[src/rtl/regfile_pkg.sv]
// Shared definitions for the register-file port scheduler: default widths,
// regfile mode encoding and the scheduler state encoding.
package regfile_pkg;

  localparam int DATA_W = 32;
  localparam int ADDR_W = 5;

  localparam logic RF_MODE_READ  = 1'b0;
  localparam logic RF_MODE_WRITE = 1'b1;

  // Requester indices on the two-way arbiter.
  localparam int REQ_RD = 0;
  localparam int REQ_WR = 1;

  typedef enum logic [2:0] {
    ST_IDLE = 3'd0,
    ST_RD_A = 3'd1,
    ST_RD_B = 3'd2,
    ST_RD_C = 3'd3,
    ST_WR   = 3'd4
  } sched_state_e;

endpackage

[src/rtl/regfile_port_sched_if.sv]
// Bundle of the operand-read client, write client and regfile port signals
// handled by the scheduler. The slave modport is the scheduler's view.
interface regfile_port_sched_if #(
  parameter int DATA_W = regfile_pkg::DATA_W,
  parameter int ADDR_W = regfile_pkg::ADDR_W
);

  logic              rd_req;
  logic [ADDR_W-1:0] rd_addr_a;
  logic [ADDR_W-1:0] rd_addr_b;
  logic              rd_ack;
  logic              rd_done;
  logic [DATA_W-1:0] rd_data_a;
  logic [DATA_W-1:0] rd_data_b;

  logic              wr_req;
  logic [ADDR_W-1:0] wr_addr;
  logic [DATA_W-1:0] wr_data;
  logic              wr_ack;

  logic [ADDR_W-1:0] rf_address;
  logic              rf_mode;
  logic              rf_write_enable;
  logic [DATA_W-1:0] rf_write_data;
  logic [DATA_W-1:0] rf_out;

  modport slave (
    input  rd_req, rd_addr_a, rd_addr_b, wr_req, wr_addr, wr_data, rf_out,
    output rd_ack, rd_done, rd_data_a, rd_data_b, wr_ack,
           rf_address, rf_mode, rf_write_enable, rf_write_data
  );

  modport master (
    output rd_req, rd_addr_a, rd_addr_b, wr_req, wr_addr, wr_data, rf_out,
    input  rd_ack, rd_done, rd_data_a, rd_data_b, wr_ack,
           rf_address, rf_mode, rf_write_enable, rf_write_data
  );

endinterface

[src/rtl/regfile_port_sched_rr_arb2.sv]
// Two-way round-robin arbiter. A single request always wins; on a tie the
// requester not granted last wins. The history bit only moves when the
// consumer signals that the grant is taken (advance).
module rr_arb2 #(
  parameter logic RESET_LAST = 1'b1
) (
  input  logic       clk,
  input  logic       rst,
  input  logic [1:0] req,
  input  logic       advance,
  output logic [1:0] grant
);

  logic last_grant_r;
  logic [1:0] grant_s;

  // Pick the winner from the current requests and the grant history.
  always_comb begin
    grant_s = 2'b00;
    case (req)
      2'b01:   grant_s = 2'b01;
      2'b10:   grant_s = 2'b10;
      2'b11:   grant_s = last_grant_r ? 2'b01 : 2'b10;
      default: grant_s = 2'b00;
    endcase
  end

  // Remember which requester took the most recent grant.
  always_ff @(posedge clk or negedge rst) begin
    if (!rst) begin
      last_grant_r <= RESET_LAST;
    end else if (advance && (grant_s != 2'b00)) begin
      last_grant_r <= grant_s[1];
    end else begin
      last_grant_r <= last_grant_r;
    end
  end

  assign grant = grant_s;

endmodule

[src/rtl/regfile_port_sched.sv]
// Shares the single-port regfile between the operand-read client (two
// sequential port accesses per request) and the write client. All outputs
// are registered; the regfile's one-cycle read latency is absorbed by
// capturing rf_out one state after each address is presented.
module regfile_port_sched
  import regfile_pkg::*;
(
  input logic                 clk,
  input logic                 rst,
  regfile_port_sched_if.slave bus
);

  sched_state_e state_r, state_nxt_s;

  logic [ADDR_W-1:0] addr_b_r, addr_b_nxt_s;
  logic              rd_ack_r, rd_ack_nxt_s;
  logic              rd_done_r, rd_done_nxt_s;
  logic              wr_ack_r, wr_ack_nxt_s;
  logic [ADDR_W-1:0] rf_address_r, rf_address_nxt_s;
  logic              rf_mode_r, rf_mode_nxt_s;
  logic              rf_we_r, rf_we_nxt_s;
  logic [DATA_W-1:0] rf_wdata_r, rf_wdata_nxt_s;
  logic [DATA_W-1:0] rd_data_a_r, rd_data_a_nxt_s;
  logic [DATA_W-1:0] rd_data_b_r, rd_data_b_nxt_s;

  logic [1:0] req_s;
  logic [1:0] grant_s;
  logic       advance_s;

  assign req_s     = {bus.wr_req, bus.rd_req};
  assign advance_s = (state_r == ST_IDLE);

  // Reset value "write granted last" makes the read side win the first tie.
  rr_arb2 #(.RESET_LAST(1'b1)) u_arb (
    .clk     (clk),
    .rst     (rst),
    .req     (req_s),
    .advance (advance_s),
    .grant   (grant_s)
  );

  // Next state plus next value of every registered output.
  always_comb begin
    state_nxt_s      = state_r;
    addr_b_nxt_s     = addr_b_r;
    rd_ack_nxt_s     = 1'b0;
    rd_done_nxt_s    = 1'b0;
    wr_ack_nxt_s     = 1'b0;
    rf_address_nxt_s = rf_address_r;
    rf_mode_nxt_s    = RF_MODE_READ;
    rf_we_nxt_s      = 1'b0;
    rf_wdata_nxt_s   = rf_wdata_r;
    rd_data_a_nxt_s  = rd_data_a_r;
    rd_data_b_nxt_s  = rd_data_b_r;
    case (state_r)
      ST_IDLE: begin
        if (grant_s[REQ_RD]) begin
          // Address A goes to the port right away; B is kept for RD_A->RD_B.
          state_nxt_s      = ST_RD_A;
          addr_b_nxt_s     = bus.rd_addr_b;
          rf_address_nxt_s = bus.rd_addr_a;
          rd_ack_nxt_s     = 1'b1;
        end else if (grant_s[REQ_WR]) begin
          state_nxt_s      = ST_WR;
          rf_address_nxt_s = bus.wr_addr;
          rf_mode_nxt_s    = RF_MODE_WRITE;
          rf_we_nxt_s      = 1'b1;
          rf_wdata_nxt_s   = bus.wr_data;
          wr_ack_nxt_s     = 1'b1;
        end else begin
          state_nxt_s = ST_IDLE;
        end
      end
      ST_RD_A: begin
        state_nxt_s      = ST_RD_B;
        rf_address_nxt_s = addr_b_r;
      end
      ST_RD_B: begin
        // rf_out now reflects address A presented in RD_A.
        state_nxt_s     = ST_RD_C;
        rd_data_a_nxt_s = bus.rf_out;
      end
      ST_RD_C: begin
        // rf_out now reflects address B presented in RD_B.
        state_nxt_s     = ST_IDLE;
        rd_data_b_nxt_s = bus.rf_out;
        rd_done_nxt_s   = 1'b1;
      end
      ST_WR: begin
        state_nxt_s = ST_IDLE;
      end
      default: begin
        state_nxt_s = ST_IDLE;
      end
    endcase
  end

  // Scheduler state register.
  always_ff @(posedge clk or negedge rst) begin
    if (!rst) begin
      state_r <= ST_IDLE;
    end else begin
      state_r <= state_nxt_s;
    end
  end

  // Output and datapath registers; reset clears them so an in-flight write is cut off.
  always_ff @(posedge clk or negedge rst) begin
    if (!rst) begin
      addr_b_r     <= {ADDR_W{1'b0}};
      rd_ack_r     <= 1'b0;
      rd_done_r    <= 1'b0;
      wr_ack_r     <= 1'b0;
      rf_address_r <= {ADDR_W{1'b0}};
      rf_mode_r    <= RF_MODE_READ;
      rf_we_r      <= 1'b0;
      rf_wdata_r   <= {DATA_W{1'b0}};
      rd_data_a_r  <= {DATA_W{1'b0}};
      rd_data_b_r  <= {DATA_W{1'b0}};
    end else begin
      addr_b_r     <= addr_b_nxt_s;
      rd_ack_r     <= rd_ack_nxt_s;
      rd_done_r    <= rd_done_nxt_s;
      wr_ack_r     <= wr_ack_nxt_s;
      rf_address_r <= rf_address_nxt_s;
      rf_mode_r    <= rf_mode_nxt_s;
      rf_we_r      <= rf_we_nxt_s;
      rf_wdata_r   <= rf_wdata_nxt_s;
      rd_data_a_r  <= rd_data_a_nxt_s;
      rd_data_b_r  <= rd_data_b_nxt_s;
    end
  end

  assign bus.rd_ack          = rd_ack_r;
  assign bus.rd_done         = rd_done_r;
  assign bus.rd_data_a       = rd_data_a_r;
  assign bus.rd_data_b       = rd_data_b_r;
  assign bus.wr_ack          = wr_ack_r;
  assign bus.rf_address      = rf_address_r;
  assign bus.rf_mode         = rf_mode_r;
  assign bus.rf_write_enable = rf_we_r;
  assign bus.rf_write_data   = rf_wdata_r;

endmodule

[src/flat_wrapper.sv]
// flat-port wrapper written by rule: the top's interface ports become plain ports
module regfile_port_sched_flat import regfile_pkg::*;
  (clk, rst, bus_rd_req, bus_rd_addr_a, bus_rd_addr_b, bus_wr_req, bus_wr_addr, bus_wr_data, bus_rf_out, bus_rd_ack, bus_rd_done, bus_rd_data_a, bus_rd_data_b, bus_wr_ack, bus_rf_address, bus_rf_mode, bus_rf_write_enable, bus_rf_write_data);
  regfile_port_sched_if bus_i ();
  input logic clk;
  input logic rst;
  input wire logic [$bits(bus_i.rd_req)-1:0] bus_rd_req;
  input wire logic [$bits(bus_i.rd_addr_a)-1:0] bus_rd_addr_a;
  input wire logic [$bits(bus_i.rd_addr_b)-1:0] bus_rd_addr_b;
  input wire logic [$bits(bus_i.wr_req)-1:0] bus_wr_req;
  input wire logic [$bits(bus_i.wr_addr)-1:0] bus_wr_addr;
  input wire logic [$bits(bus_i.wr_data)-1:0] bus_wr_data;
  input wire logic [$bits(bus_i.rf_out)-1:0] bus_rf_out;
  output wire logic [$bits(bus_i.rd_ack)-1:0] bus_rd_ack;
  output wire logic [$bits(bus_i.rd_done)-1:0] bus_rd_done;
  output wire logic [$bits(bus_i.rd_data_a)-1:0] bus_rd_data_a;
  output wire logic [$bits(bus_i.rd_data_b)-1:0] bus_rd_data_b;
  output wire logic [$bits(bus_i.wr_ack)-1:0] bus_wr_ack;
  output wire logic [$bits(bus_i.rf_address)-1:0] bus_rf_address;
  output wire logic [$bits(bus_i.rf_mode)-1:0] bus_rf_mode;
  output wire logic [$bits(bus_i.rf_write_enable)-1:0] bus_rf_write_enable;
  output wire logic [$bits(bus_i.rf_write_data)-1:0] bus_rf_write_data;
  assign bus_i.rd_req = bus_rd_req;
  assign bus_i.rd_addr_a = bus_rd_addr_a;
  assign bus_i.rd_addr_b = bus_rd_addr_b;
  assign bus_i.wr_req = bus_wr_req;
  assign bus_i.wr_addr = bus_wr_addr;
  assign bus_i.wr_data = bus_wr_data;
  assign bus_i.rf_out = bus_rf_out;
  assign bus_rd_ack = bus_i.rd_ack;
  assign bus_rd_done = bus_i.rd_done;
  assign bus_rd_data_a = bus_i.rd_data_a;
  assign bus_rd_data_b = bus_i.rd_data_b;
  assign bus_wr_ack = bus_i.wr_ack;
  assign bus_rf_address = bus_i.rf_address;
  assign bus_rf_mode = bus_i.rf_mode;
  assign bus_rf_write_enable = bus_i.rf_write_enable;
  assign bus_rf_write_data = bus_i.rf_write_data;
  regfile_port_sched u_core (.clk(clk), .rst(rst), .bus(bus_i));
endmodule
[config.mk]
export PLATFORM = ihp-sg13g2
export DESIGN_NAME = regfile_port_sched_flat
export DESIGN_NICKNAME = d
export VERILOG_FILES = /design/src/rtl/regfile_pkg.sv /design/src/rtl/regfile_port_sched_if.sv /design/src/rtl/regfile_port_sched_rr_arb2.sv /design/src/rtl/regfile_port_sched.sv /design/src/flat_wrapper.sv
export SDC_FILE = /design/constraint.sdc
export NUM_CORES = 1
export LEC_CHECK = 0
export BUFFER_PORTS_ARGS = -buffer_cell sg13g2_buf_4
export CAP_MARGIN = 0
export CORE_UTILIZATION = 40
export CTS_CLUSTER_SIZE = 8
export DETAILED_ROUTE_END_ITERATION = 8
export PLACE_DENSITY_LB_ADDON = 0.05
export SLEW_MARGIN = 20
export SYNTH_ARGS = -nofsm -noshare
export SYNTH_HDL_FRONTEND = slang
export SYNTH_SLANG_ARGS = --single-unit
[constraint.sdc]
create_clock -name clk -period 2 [get_ports clk]
set_clock_uncertainty 0.05 [all_clocks]
set_input_delay 0.5 -clock clk [delete_from_list [all_inputs] [get_ports clk]]
set_output_delay 0.5 -clock clk [all_outputs]
set_load 0.02 [all_outputs]
==> results of run 1 <==
[cell families (layout without fill, tap and decap cells)]
| family | Yosys count | after routing | synth area share [%] |
|---|---|---|---|
| simple gates | 26 | 26 | 3.40 |
| flops | 112 | 112 | 69.0 |
| compound gates | 16 | 16 | 1.82 |
| buf+inv | 19 | 243 | 2.58 |
| xor+xnor | 1 | 1 | 0.182 |
| mux | 101 | 101 | 23.0 |
[metal layers]
| layer | global-route usage, % | vias to the layer above |
|---|---|---|
| Metal2 | 17.2 | 1206 |
| Metal4 | 0 | 0 |
| Metal3 | 12.6 | 2 |
| Metal5 | 0 | - |
| Metal1 | - | 1515 |
[how the worst max path moves through the flow]
stage	startpoint	endpoint	slack, ps
finish	u_core.state_r[2]	u_core.bus.rf_write_data[21]	670
global route	u_core.state_r[2]	u_core.bus.rf_write_data[21]	550
CTS	u_core.state_r[2]	u_core.bus.rd_data_b[1]	620
detailed placement	bus_rd_req	u_core.bus.rf_write_data[21]	440
global placement	bus_rd_req	u_core.bus.rf_write_data[20]	440
floorplan	bus_rd_req	u_core.bus.rf_write_data[10]	700
[registers in the layout, summed over array words and instances (netlist names), 3 cells and up]
| signal | cells |
|---|---|
| u_core.addr_b_r | 5 |
| u_core.bus.rd_data_a | 32 |
| u_core.bus.rd_data_b | 32 |
| u_core.bus.rf_address | 5 |
| u_core.bus.rf_write_data | 32 |
| u_core.state_r | 3 |
[report_power, final]
| group | switching [mW] | internal (mW) |
|---|---|---|
| Clock | 0.596 | 1.20 |
| Combinational | 1.41 | 1.93 |
| Sequential | 0.415 | 4.59 |
[worst register-to-register path, stage delays in order (launching register included)]
cell and delay [ps]:
dfrbpq_1 250, nor3_2 200, nand3_1 110, buf_1 190, buf_1 230, mux2_1 180
[placed cells by master (no fill, tap or decap)]
| master | synthesis | routed |
|---|---|---|
| buf_4 | 1 | 188 |
| dfrbpq_1 | 112 | 112 |
| mux2_1 | 101 | 101 |
| buf_1 | 11 | 33 |
| buf_16 | 0 | 16 |
| nand3b_1 | 11 | 11 |
| o21ai_1 | 10 | 10 |
| a21oi_1 | 6 | 6 |
| nand2_1 | 4 | 4 |
| nor2_1 | 3 | 3 |
| nand3_1 | 3 | 3 |
| inv_1 | 3 | 3 |
| nor2b_1 | 2 | 2 |
| buf_2 | 0 | 2 |
| xnor2_1 | 1 | 1 |
| nor3_2 | 1 | 1 |
| nand2b_1 | 1 | 1 |
| nor3_1 | 1 | 1 |
| buf_8 | 4 | 1 |
[stage by stage]
stage	cells	power, mW	hold slack [ps]
after floorplan	275	6.74	229
after global placement	482	8.41	246
after detailed placement	482	8.45	249
after CTS	499	10.3	257
after global routing	499	10.6	274
final	499	10.1	260
[final cells by class]
cell class,instances,area (sq um),area share [%]
inverter,3,16.3,0.142
multi-input combinational,144,2260,19.7
sequential,112,5490,47.7
clock buffer,17,749,6.52
timing repair buffer,223,2990,26.0
==> flow_summary_export.csv, run 1 <==
group,metric,value,unit
detailed_routing,drc,0,
cells_and_area,drive_above_1_share,41.7,%
cells_and_area,fin_util,60.1,%
cells_and_area,num_antenna_cells,0,
synthesis,netlist_instances,275,
clocking,clk_pin_slew_worst_paths,30,ps
floorplan,die-area,0.0310,sq mm
floorplan,design.portCount,189,
global_route,grt_usage,7.34,%
detailed_routing,ant_nets,0,
run_status,failed_checks,"max-fanout violations",
clocking,clockRootBuffer,"buf_8",
setup_path,setup.worst_path.end_class,"flop",
setup_path,r2r_slack,670,ps
timing,timing.final.crit_period,1330,ps
detailed_routing,routed_wl,16600,um
setup_path,critical_path_class,"reg2reg",
setup_path,crit_path_frequent_cell,"buf_1",
timing,fmax,753,MHz
synthesis,yosys_warnings,1,
floorplan,tap-cell-count,0,
detailed_routing,routed-wl-metal4,7,um
timing,fin_crit_sh,66.4,%
placement,io_buffer_count,188,
synthesis,syn_area_per_cell,28.9,sq um
global_route,gr-total-overflow,0,
clocking,worstSkewPairLatency,290,ps
clocking,clock-sinks,112,
clocking,holdBufCountCts,0,
synthesis,synth_seq_cells,112,
timing,setup_viol,0,
setup_path,cp-start-kind,"flop",
timing,maxSlewHeadroom,82.0,%
detailed_routing,drt_iter0_drc,82,
setup_path,cpMaxStageDelayCell,"dfrbpq_1",
worst_hold_path,min_path_type,"reg2reg",
setup_path,path_buf_inv,2,
run,max_cap_violations,0,
setup_path,reg2regPathDepth,5,
cells_and_area,area_delta_synth_final,44.6,%
cells_and_area,fill_cells,914,
floorplan,core_area,0.0191,sq mm
clocking,numCtsBuffers,17,
timing,drv_fanout,1,
synthesis,yosys.area.top_type_share,69.0,%
clocking,cts_resized,0,
synthesis,ys.flop_type,"dfrbpq_1",
timing,maxSlewViolCount,0,
run_status,status,"finished, violations left",
synthesis,synth_common_cells,"dfrbpq_1, mux2_1, buf_1, nand3b_1, o21ai_1",
timing,tightest_slew,453,ps
pwr,power_density,881,mW/mm^2
detailed_routing,viasPerCell,5.46,
detailed_routing,num_vias,2723,
setup_path,worstReg2RegEnd,"u_core.bus.rf_write_data[21]",
setup_path,cpPeakStageDelay,250,ps
timing,hold_viol,0,
timing,setup_tns,0,ps
timing,rsz0062_at_grt,"no",
worst_hold_path,holdCritStartpoint,"u_core.u_arb.last_grant_r",
setup_path,cp_num_cells,5,
setup_path,cp_top_family,"buffers and inverters",
detailed_routing,routed.top_layer,"Metal4",
floorplan,initial_utilization,41.6,%
global_route,grt_pass1_vias,3222,
global_route,antenna_found_initial,0,
synthesis,synth.yosys.seq_area_share,69.0,%
pwr,leakage,595,nW
detailed_routing,dr_wl_metal3,7880,um
synthesis,synthTopCellsByArea,"dfrbpq_1, mux2_1, nand3b_1",
clocking,clk_path_buf_depth,2,
setup_path,crit_path_cell_trace,"nor3_2 > nand3_1 > buf_1 > buf_1 > mux2_1",
synthesis,syn-cell-area,0.00795,sq mm
detailed_routing,wl_per_cell,33.3,um
worst_hold_path,worstHoldEndpoint,"u_core.u_arb.last_grant_r",
floorplan,die_h,176,um
floorplan,die_w,176,um
synthesis,yosys.cell_count.top_type,"dfrbpq_1",
pwr,ir_worst_vdd,20.0,mV
synthesis,synth.net_count,358,
detailed_routing,wl_metal2,8710,um
placement,hpwl,13700,um
placement,place_area,0.0108,sq mm
placement,place_ws,441,ps
global_route,grt_pass1_wl,24600,um
floorplan,row_count,36,
clocking,cts_tree,"built",
timing,fin_ws,672,ps
cells_and_area,fin_area,0.0115,sq mm
setup_path,worst_r2r_startpoint,"u_core.state_r[2]",
setup_path,path_max_fanout,8,
setup_path,cp.required,2120,ps
setup_path,worst_ep_arrival_time,1450,ps
detailed_routing,first_pass_iters,3,
synthesis,yosysUniqueCellTypes,17,
cells_and_area,nNetsFinal,584,
clocking,postCtsSetupBuffers,0,
synthesis,synth_area_leader_cell,"dfrbpq_1",
global_route,grt_max_degree,17,
worst_hold_path,hold-path-cell-count,2,
placement,gp_congestion,0.547,
clocking,cts_max_level,4,
Note: power is estimated with default switching activity, not from simulation.
==> run 2: changes to the inputs <==
Clock period 2 ns to 1.3 ns, I/O delays scaled along.
==> run 2 against run 1 <==
  * The flow still finishes with violations (max-fanout violations)
  * Count of clock-buffer cells in the layout did not move
  * Power is 55% higher
  * Utilization grew 0.98 points
  * Setup slack got worse by 550 ps
  * Critical path type unchanged
  * Critical endpoint is now u_core.bus.rf_write_data[19]
  * Largest cell class unchanged
==> flow_summary_export.csv, run 2 (same netlist as run 1, synthesis figures left out) <==
group,metric,value,unit
run_status,status,"finished, violations left",
run_status,failed_checks,"max-fanout violations",
pwr,leakage,584,nW
global_route,gr-total-overflow,0,
setup_path,path_max_fanout,8,
clocking,postCtsSetupBuffers,0,
setup_path,critical_path_class,"reg2reg",
cells_and_area,drive_above_1_share,42.9,%
detailed_routing,viasPerCell,5.35,
setup_path,worstReg2RegEnd,"u_core.bus.rf_write_data[19]",
floorplan,die-area,0.0310,sq mm
detailed_routing,wl_per_cell,32.1,um
floorplan,core_area,0.0191,sq mm
timing,fin_ws,123,ps
placement,io_buffer_count,188,
setup_path,worst_ep_arrival_time,1300,ps
pwr,power_density,1340,mW/mm^2
clocking,cts_max_level,4,
timing,setup_viol,0,
cells_and_area,area_delta_synth_final,46.9,%
timing,timing.final.crit_period,1180,ps
placement,gp_congestion,0.562,
detailed_routing,first_pass_iters,4,
timing,maxSlewViolCount,0,
detailed_routing,num_vias,2728,
floorplan,die_h,176,um
timing,hold_viol,0,
detailed_routing,routed-wl-metal4,33,um
setup_path,reg2regPathDepth,5,
clocking,cts_tree,"built",
cells_and_area,layout_commonest_cell,"buf_4",
timing,rsz0062_at_grt,"no",
clocking,clk_path_buf_depth,2,
setup_path,cp-start-kind,"flop",
clocking,cts_resized,0,
global_route,grt_pass1_wl,24300,um
clocking,worstSkewPairLatency,290,ps
detailed_routing,wl_metal2,8630,um
timing,hold_ws,171,ps
global_route,grt_usage,7.21,%
clocking,clockRootBuffer,"buf_8",
clocking,numCtsBuffers,17,
setup_path,cp.required,1430,ps
cells_and_area,nNetsFinal,595,
placement,place_ws,-8.38,ps
detailed_routing,drt_iter0_drc,79,
detailed_routing,routed_wl,16400,um
detailed_routing,dr_wl_metal3,7720,um
worst_hold_path,holdCritStartpoint,"bus_wr_data[7]",
cells_and_area,fin_util,61.1,%
run,max_cap_violations,0,
floorplan,tap-cell-count,0,
placement,dp_cells,493,
pwr,power,15.7,mW
cells_and_area,num_antenna_cells,0,
timing,fmax,850,MHz
setup_path,worst_r2r_startpoint,"u_core.state_r[1]",
detailed_routing,ant_nets,0,
timing,setup_tns,0,ps
setup_path,r2r_slack,120,ps
global_route,grt_pass1_vias,3266,
placement,place_area,0.0109,sq mm
timing,tightest_slew,286,ps
worst_hold_path,worstHoldEndpoint,"u_core.bus.rf_write_data[7]",
floorplan,initial_utilization,41.6,%
pwr,ir_worst_vdd,8.90,mV
cells_and_area,fin_area,0.0117,sq mm
detailed_routing,drc,0,
clocking,clk_pin_slew_worst_paths,30,ps
clocking,holdBufCountCts,0,
worst_hold_path,min_path_type,"in2reg",
clocking,clock-sinks,112,
worst_hold_path,hold-path-cell-count,2,
placement,hpwl,13600,um
cells_and_area,layoutNonFillerInstCount,510,
timing,drv_fanout,1,
timing,fin_crit_sh,90.5,%
setup_path,setup.worst_path.end_class,"flop",
floorplan,die_w,176,um
floorplan,design.portCount,189,
global_route,grt_max_degree,17,
timing,maxSlewHeadroom,88.6,%
cells_and_area,final_cell_mix,"buf_4, dfrbpq_1, mux2_1",
floorplan,row_count,36,
global_route,antenna_found_initial,0,
## run 2: cell types whose count changed in the layout (fill, tap and decap cells not counted), sizes merged
cell	delta
buf	+11
## run 2: worst max path at each step
stage                           start                           end
floorplan                  bus_rd_req  u_core.bus.rf_write_data[10]
global placement           bus_rd_req  u_core.bus.rf_write_data[20]
detailed placement         bus_rd_req   u_core.bus.rf_write_data[7]
CTS                 u_core.state_r[1]  u_core.bus.rf_write_data[19]
global route        u_core.state_r[0]      u_core.bus.rd_data_a[20]
finish              u_core.state_r[1]  u_core.bus.rf_write_data[19]
## run 2: cell type report
| cell class | instances | area (sq um) |
|---|---|---|
| multi-input cells | 144 | 2260 |
| inverters | 3 | 16.3 |
| clock buffers | 17 | 749 |
| flip-flops and latches | 112 | 5490 |
| repair buffers | 234 | 3170 |
| fillers | 908 | 7450 |
## run 2: per-layer routing
| layer | global-route usage, % | part of all wire [%] |
|---|---|---|
| Metal2 | 17.3 | 53 |
| Metal3 | 12.0 | 47 |
| Metal4 | 0 | 0.20 |
| Metal5 | 0 | 0 |
## run 2: worst max-delay path: stages, from the launching register on
cell	delay, ps
dfrbpq_1	220
nor3_2	120
nand3_1	280
buf_8	170
buf_8	90
mux2_1	130
## run 2: power by group
part           internal (mW)  switching, mW  total, mW
clock network           1.84          0.903       2.74
registers               7.06          0.637       7.69
logic                   3.07           2.18       5.26
total                   12.0           3.72       15.7
==> run 3: changes to the inputs <==
Settings changed: CORE_UTILIZATION 40 to 49.
==> run 3 against run 2 <==
  * The flow still finishes with violations (max-fanout violations)
  * Critical path depth stayed put
  * Fmax grew 3.8%
  * First-iteration DRC count is 42% higher
  * Die area shrank 15%
  * Routed wire length fell by 1.7%
  * Non-clock buffer count did not move
  * Utilization is 11 points higher
  * Final area down 2.9%
  * Register-to-register slack better by 40 ps
  * Via count is 2.4% higher
  * Combinational power about the same
  * Critical path type unchanged
  * Critical endpoint is now u_core.bus.rf_write_data[14]
  * Largest cell class unchanged
  * Highest routed layer unchanged
==> flow_summary_export.csv, run 3 (same netlist as run 1, synthesis figures left out) <==
group,metric,value,unit
run_status,status,"finished, violations left",
run_status,failed_checks,"max-fanout violations",
placement,io_buffer_count,188,
setup_path,critical_path_class,"reg2reg",
timing,fmax,882,MHz
detailed_routing,wl_per_cell,31.6,um
clocking,clockRootBuffer,"buf_4",
cells_and_area,drive_above_1_share,44.5,%
timing,maxSlewViolCount,0,
detailed_routing,first_pass_iters,4,
detailed_routing,drt_iter0_drc,112,
floorplan,design.portCount,189,
clocking,cts_max_level,4,
clocking,clk_pin_slew_worst_paths,40,ps
pwr,ir_worst_vdd,21.3,mV
detailed_routing,num_vias,2793,
detailed_routing,dr_wl_metal3,7390,um
timing,drv_fanout,1,
run,max_cap_violations,0,
worst_hold_path,min_path_type,"in2reg",
placement,hpwl,13500,um
pwr,leakage,393,nW
worst_hold_path,holdCritStartpoint,"bus_wr_data[4]",
cells_and_area,num_antenna_cells,0,
detailed_routing,routed.top_layer,"Metal4",
floorplan,core_area,0.0158,sq mm
timing,tightest_slew,252,ps
cells_and_area,area_delta_synth_final,42.7,%
setup_path,cpMaxStageDelayCell,"dfrbpq_1",
placement,dp_cells,493,
clocking,holdBufCountCts,0,
setup_path,setup.worst_path.end_class,"flop",
cells_and_area,fin_util,71.8,%
timing,setup_viol,0,
setup_path,crit_path_cell_trace,"nor3_2 > nand3_1 > buf_8 > buf_2 > mux2_1",
detailed_routing,routed-wl-metal4,33,um
detailed_routing,wl_metal2,8690,um
placement,gp_congestion,0.557,
floorplan,initial_utilization,50.3,%
floorplan,row_count,33,
pwr,power_density,1290,mW/mm^2
cells_and_area,nNetsFinal,595,
global_route,gr-total-overflow,0,
cells_and_area,layout_commonest_cell,"buf_4",
setup_path,worst_ep_arrival_time,1300,ps
timing,maxSlewHeadroom,90.0,%
detailed_routing,routed_wl,16100,um
clocking,clock-sinks,112,
cells_and_area,final_cell_mix,"buf_4, dfrbpq_1, mux2_1",
global_route,grt_pass1_wl,24300,um
global_route,grt_max_degree,17,
setup_path,cp_top_family,"simple AND/OR/NAND/NOR gates",
setup_path,cp.required,1470,ps
clocking,cts_resized,0,
setup_path,cp-start-kind,"flop",
clocking,cts_tree,"built",
timing,setup_tns,0,ps
global_route,grt_usage,8.39,%
clocking,clk_path_buf_depth,2,
floorplan,die_w,162,um
setup_path,path_max_fanout,8,
floorplan,die_h,162,um
timing,hold_ws,130,ps
clocking,numCtsBuffers,17,
timing,timing.final.crit_period,1130,ps
floorplan,die-area,0.0264,sq mm
clocking,worstSkewPairLatency,330,ps
detailed_routing,ant_nets,0,
global_route,grt_pass1_vias,3242,
floorplan,tap-cell-count,0,
timing,hold_viol,0,
detailed_routing,drc,0,
setup_path,worst_r2r_startpoint,"u_core.state_r[2]",
global_route,antenna_found_initial,0,
setup_path,cpPeakStageDelay,240,ps
detailed_routing,viasPerCell,5.48,
timing,rsz0062_at_grt,"no",
timing,fin_crit_sh,87.2,%
cells_and_area,layoutNonFillerInstCount,510,
setup_path,path_buf_inv,2,
setup_path,cp-startpoint,"u_core.state_r[2]",
clocking,postCtsSetupBuffers,0,
[run 3: cell count changes in the layout (fill, tap and decap cells not counted)]
cell / change
buf_4: +4
buf_16: -16
buf_8: +14
buf_1: -8
buf_2: +6
[run 3: worst paths after layout]
kind                       slack (ps)                            to  cells past startpoint
hold reg to reg                   270   u_core.bus.rf_write_data[8]                      1
max in group asynchronous         570             u_core.state_r[1]                      4
min in group asynchronous         160      u_core.bus.rd_data_b[14]                      1
setup / recovery                  170  u_core.bus.rf_write_data[14]                      5
setup reg to reg                  170  u_core.bus.rf_write_data[14]                      5
hold / removal                    130   u_core.bus.rf_write_data[4]                      2
[run 3: stage by stage]
stage | cell area (sq um) | total power, mW | setup slack (ps)
6_report | 11300 | 14.7 | 166
2_1_floorplan | 7950 | 10.4 | 178
3_3_place_gp | 10900 | 13.0 | 157
3_5_place_dp | 11000 | 13.1 | 154
5_1_grt | 11300 | 15.3 | 88.4
4_1_cts | 11300 | 14.8 | 153
[run 3: routing by layer]
layer	vias to the layer above	track usage, %
Metal4	0	0
Metal5	-	0
Metal1	1533	-
Metal2	1248	20.5
Metal3	12	13.7
[run 3: where the power goes]
group,switching (mW),internal [mW]
clock,0.750,0.928
sequential,0.642,7.05
combinational,2.19,3.10
[run 3: cell type report]
cell class | instances | area (sq um)
repair buffers | 234 | 3190
multi-input cells | 144 | 2260
flip-flops and latches | 112 | 5490
clock buffers | 17 | 392
fillers | 642 | 4460
inverters | 3 | 16.3
[run 3: worst reg2reg max path, delay by kind of cell, from the launching register on]
kind,cells,stage delay (ps)
buffers and inverters,2,260
muxes,1,150
and+or+nand+nor,2,320
DFF,1,240
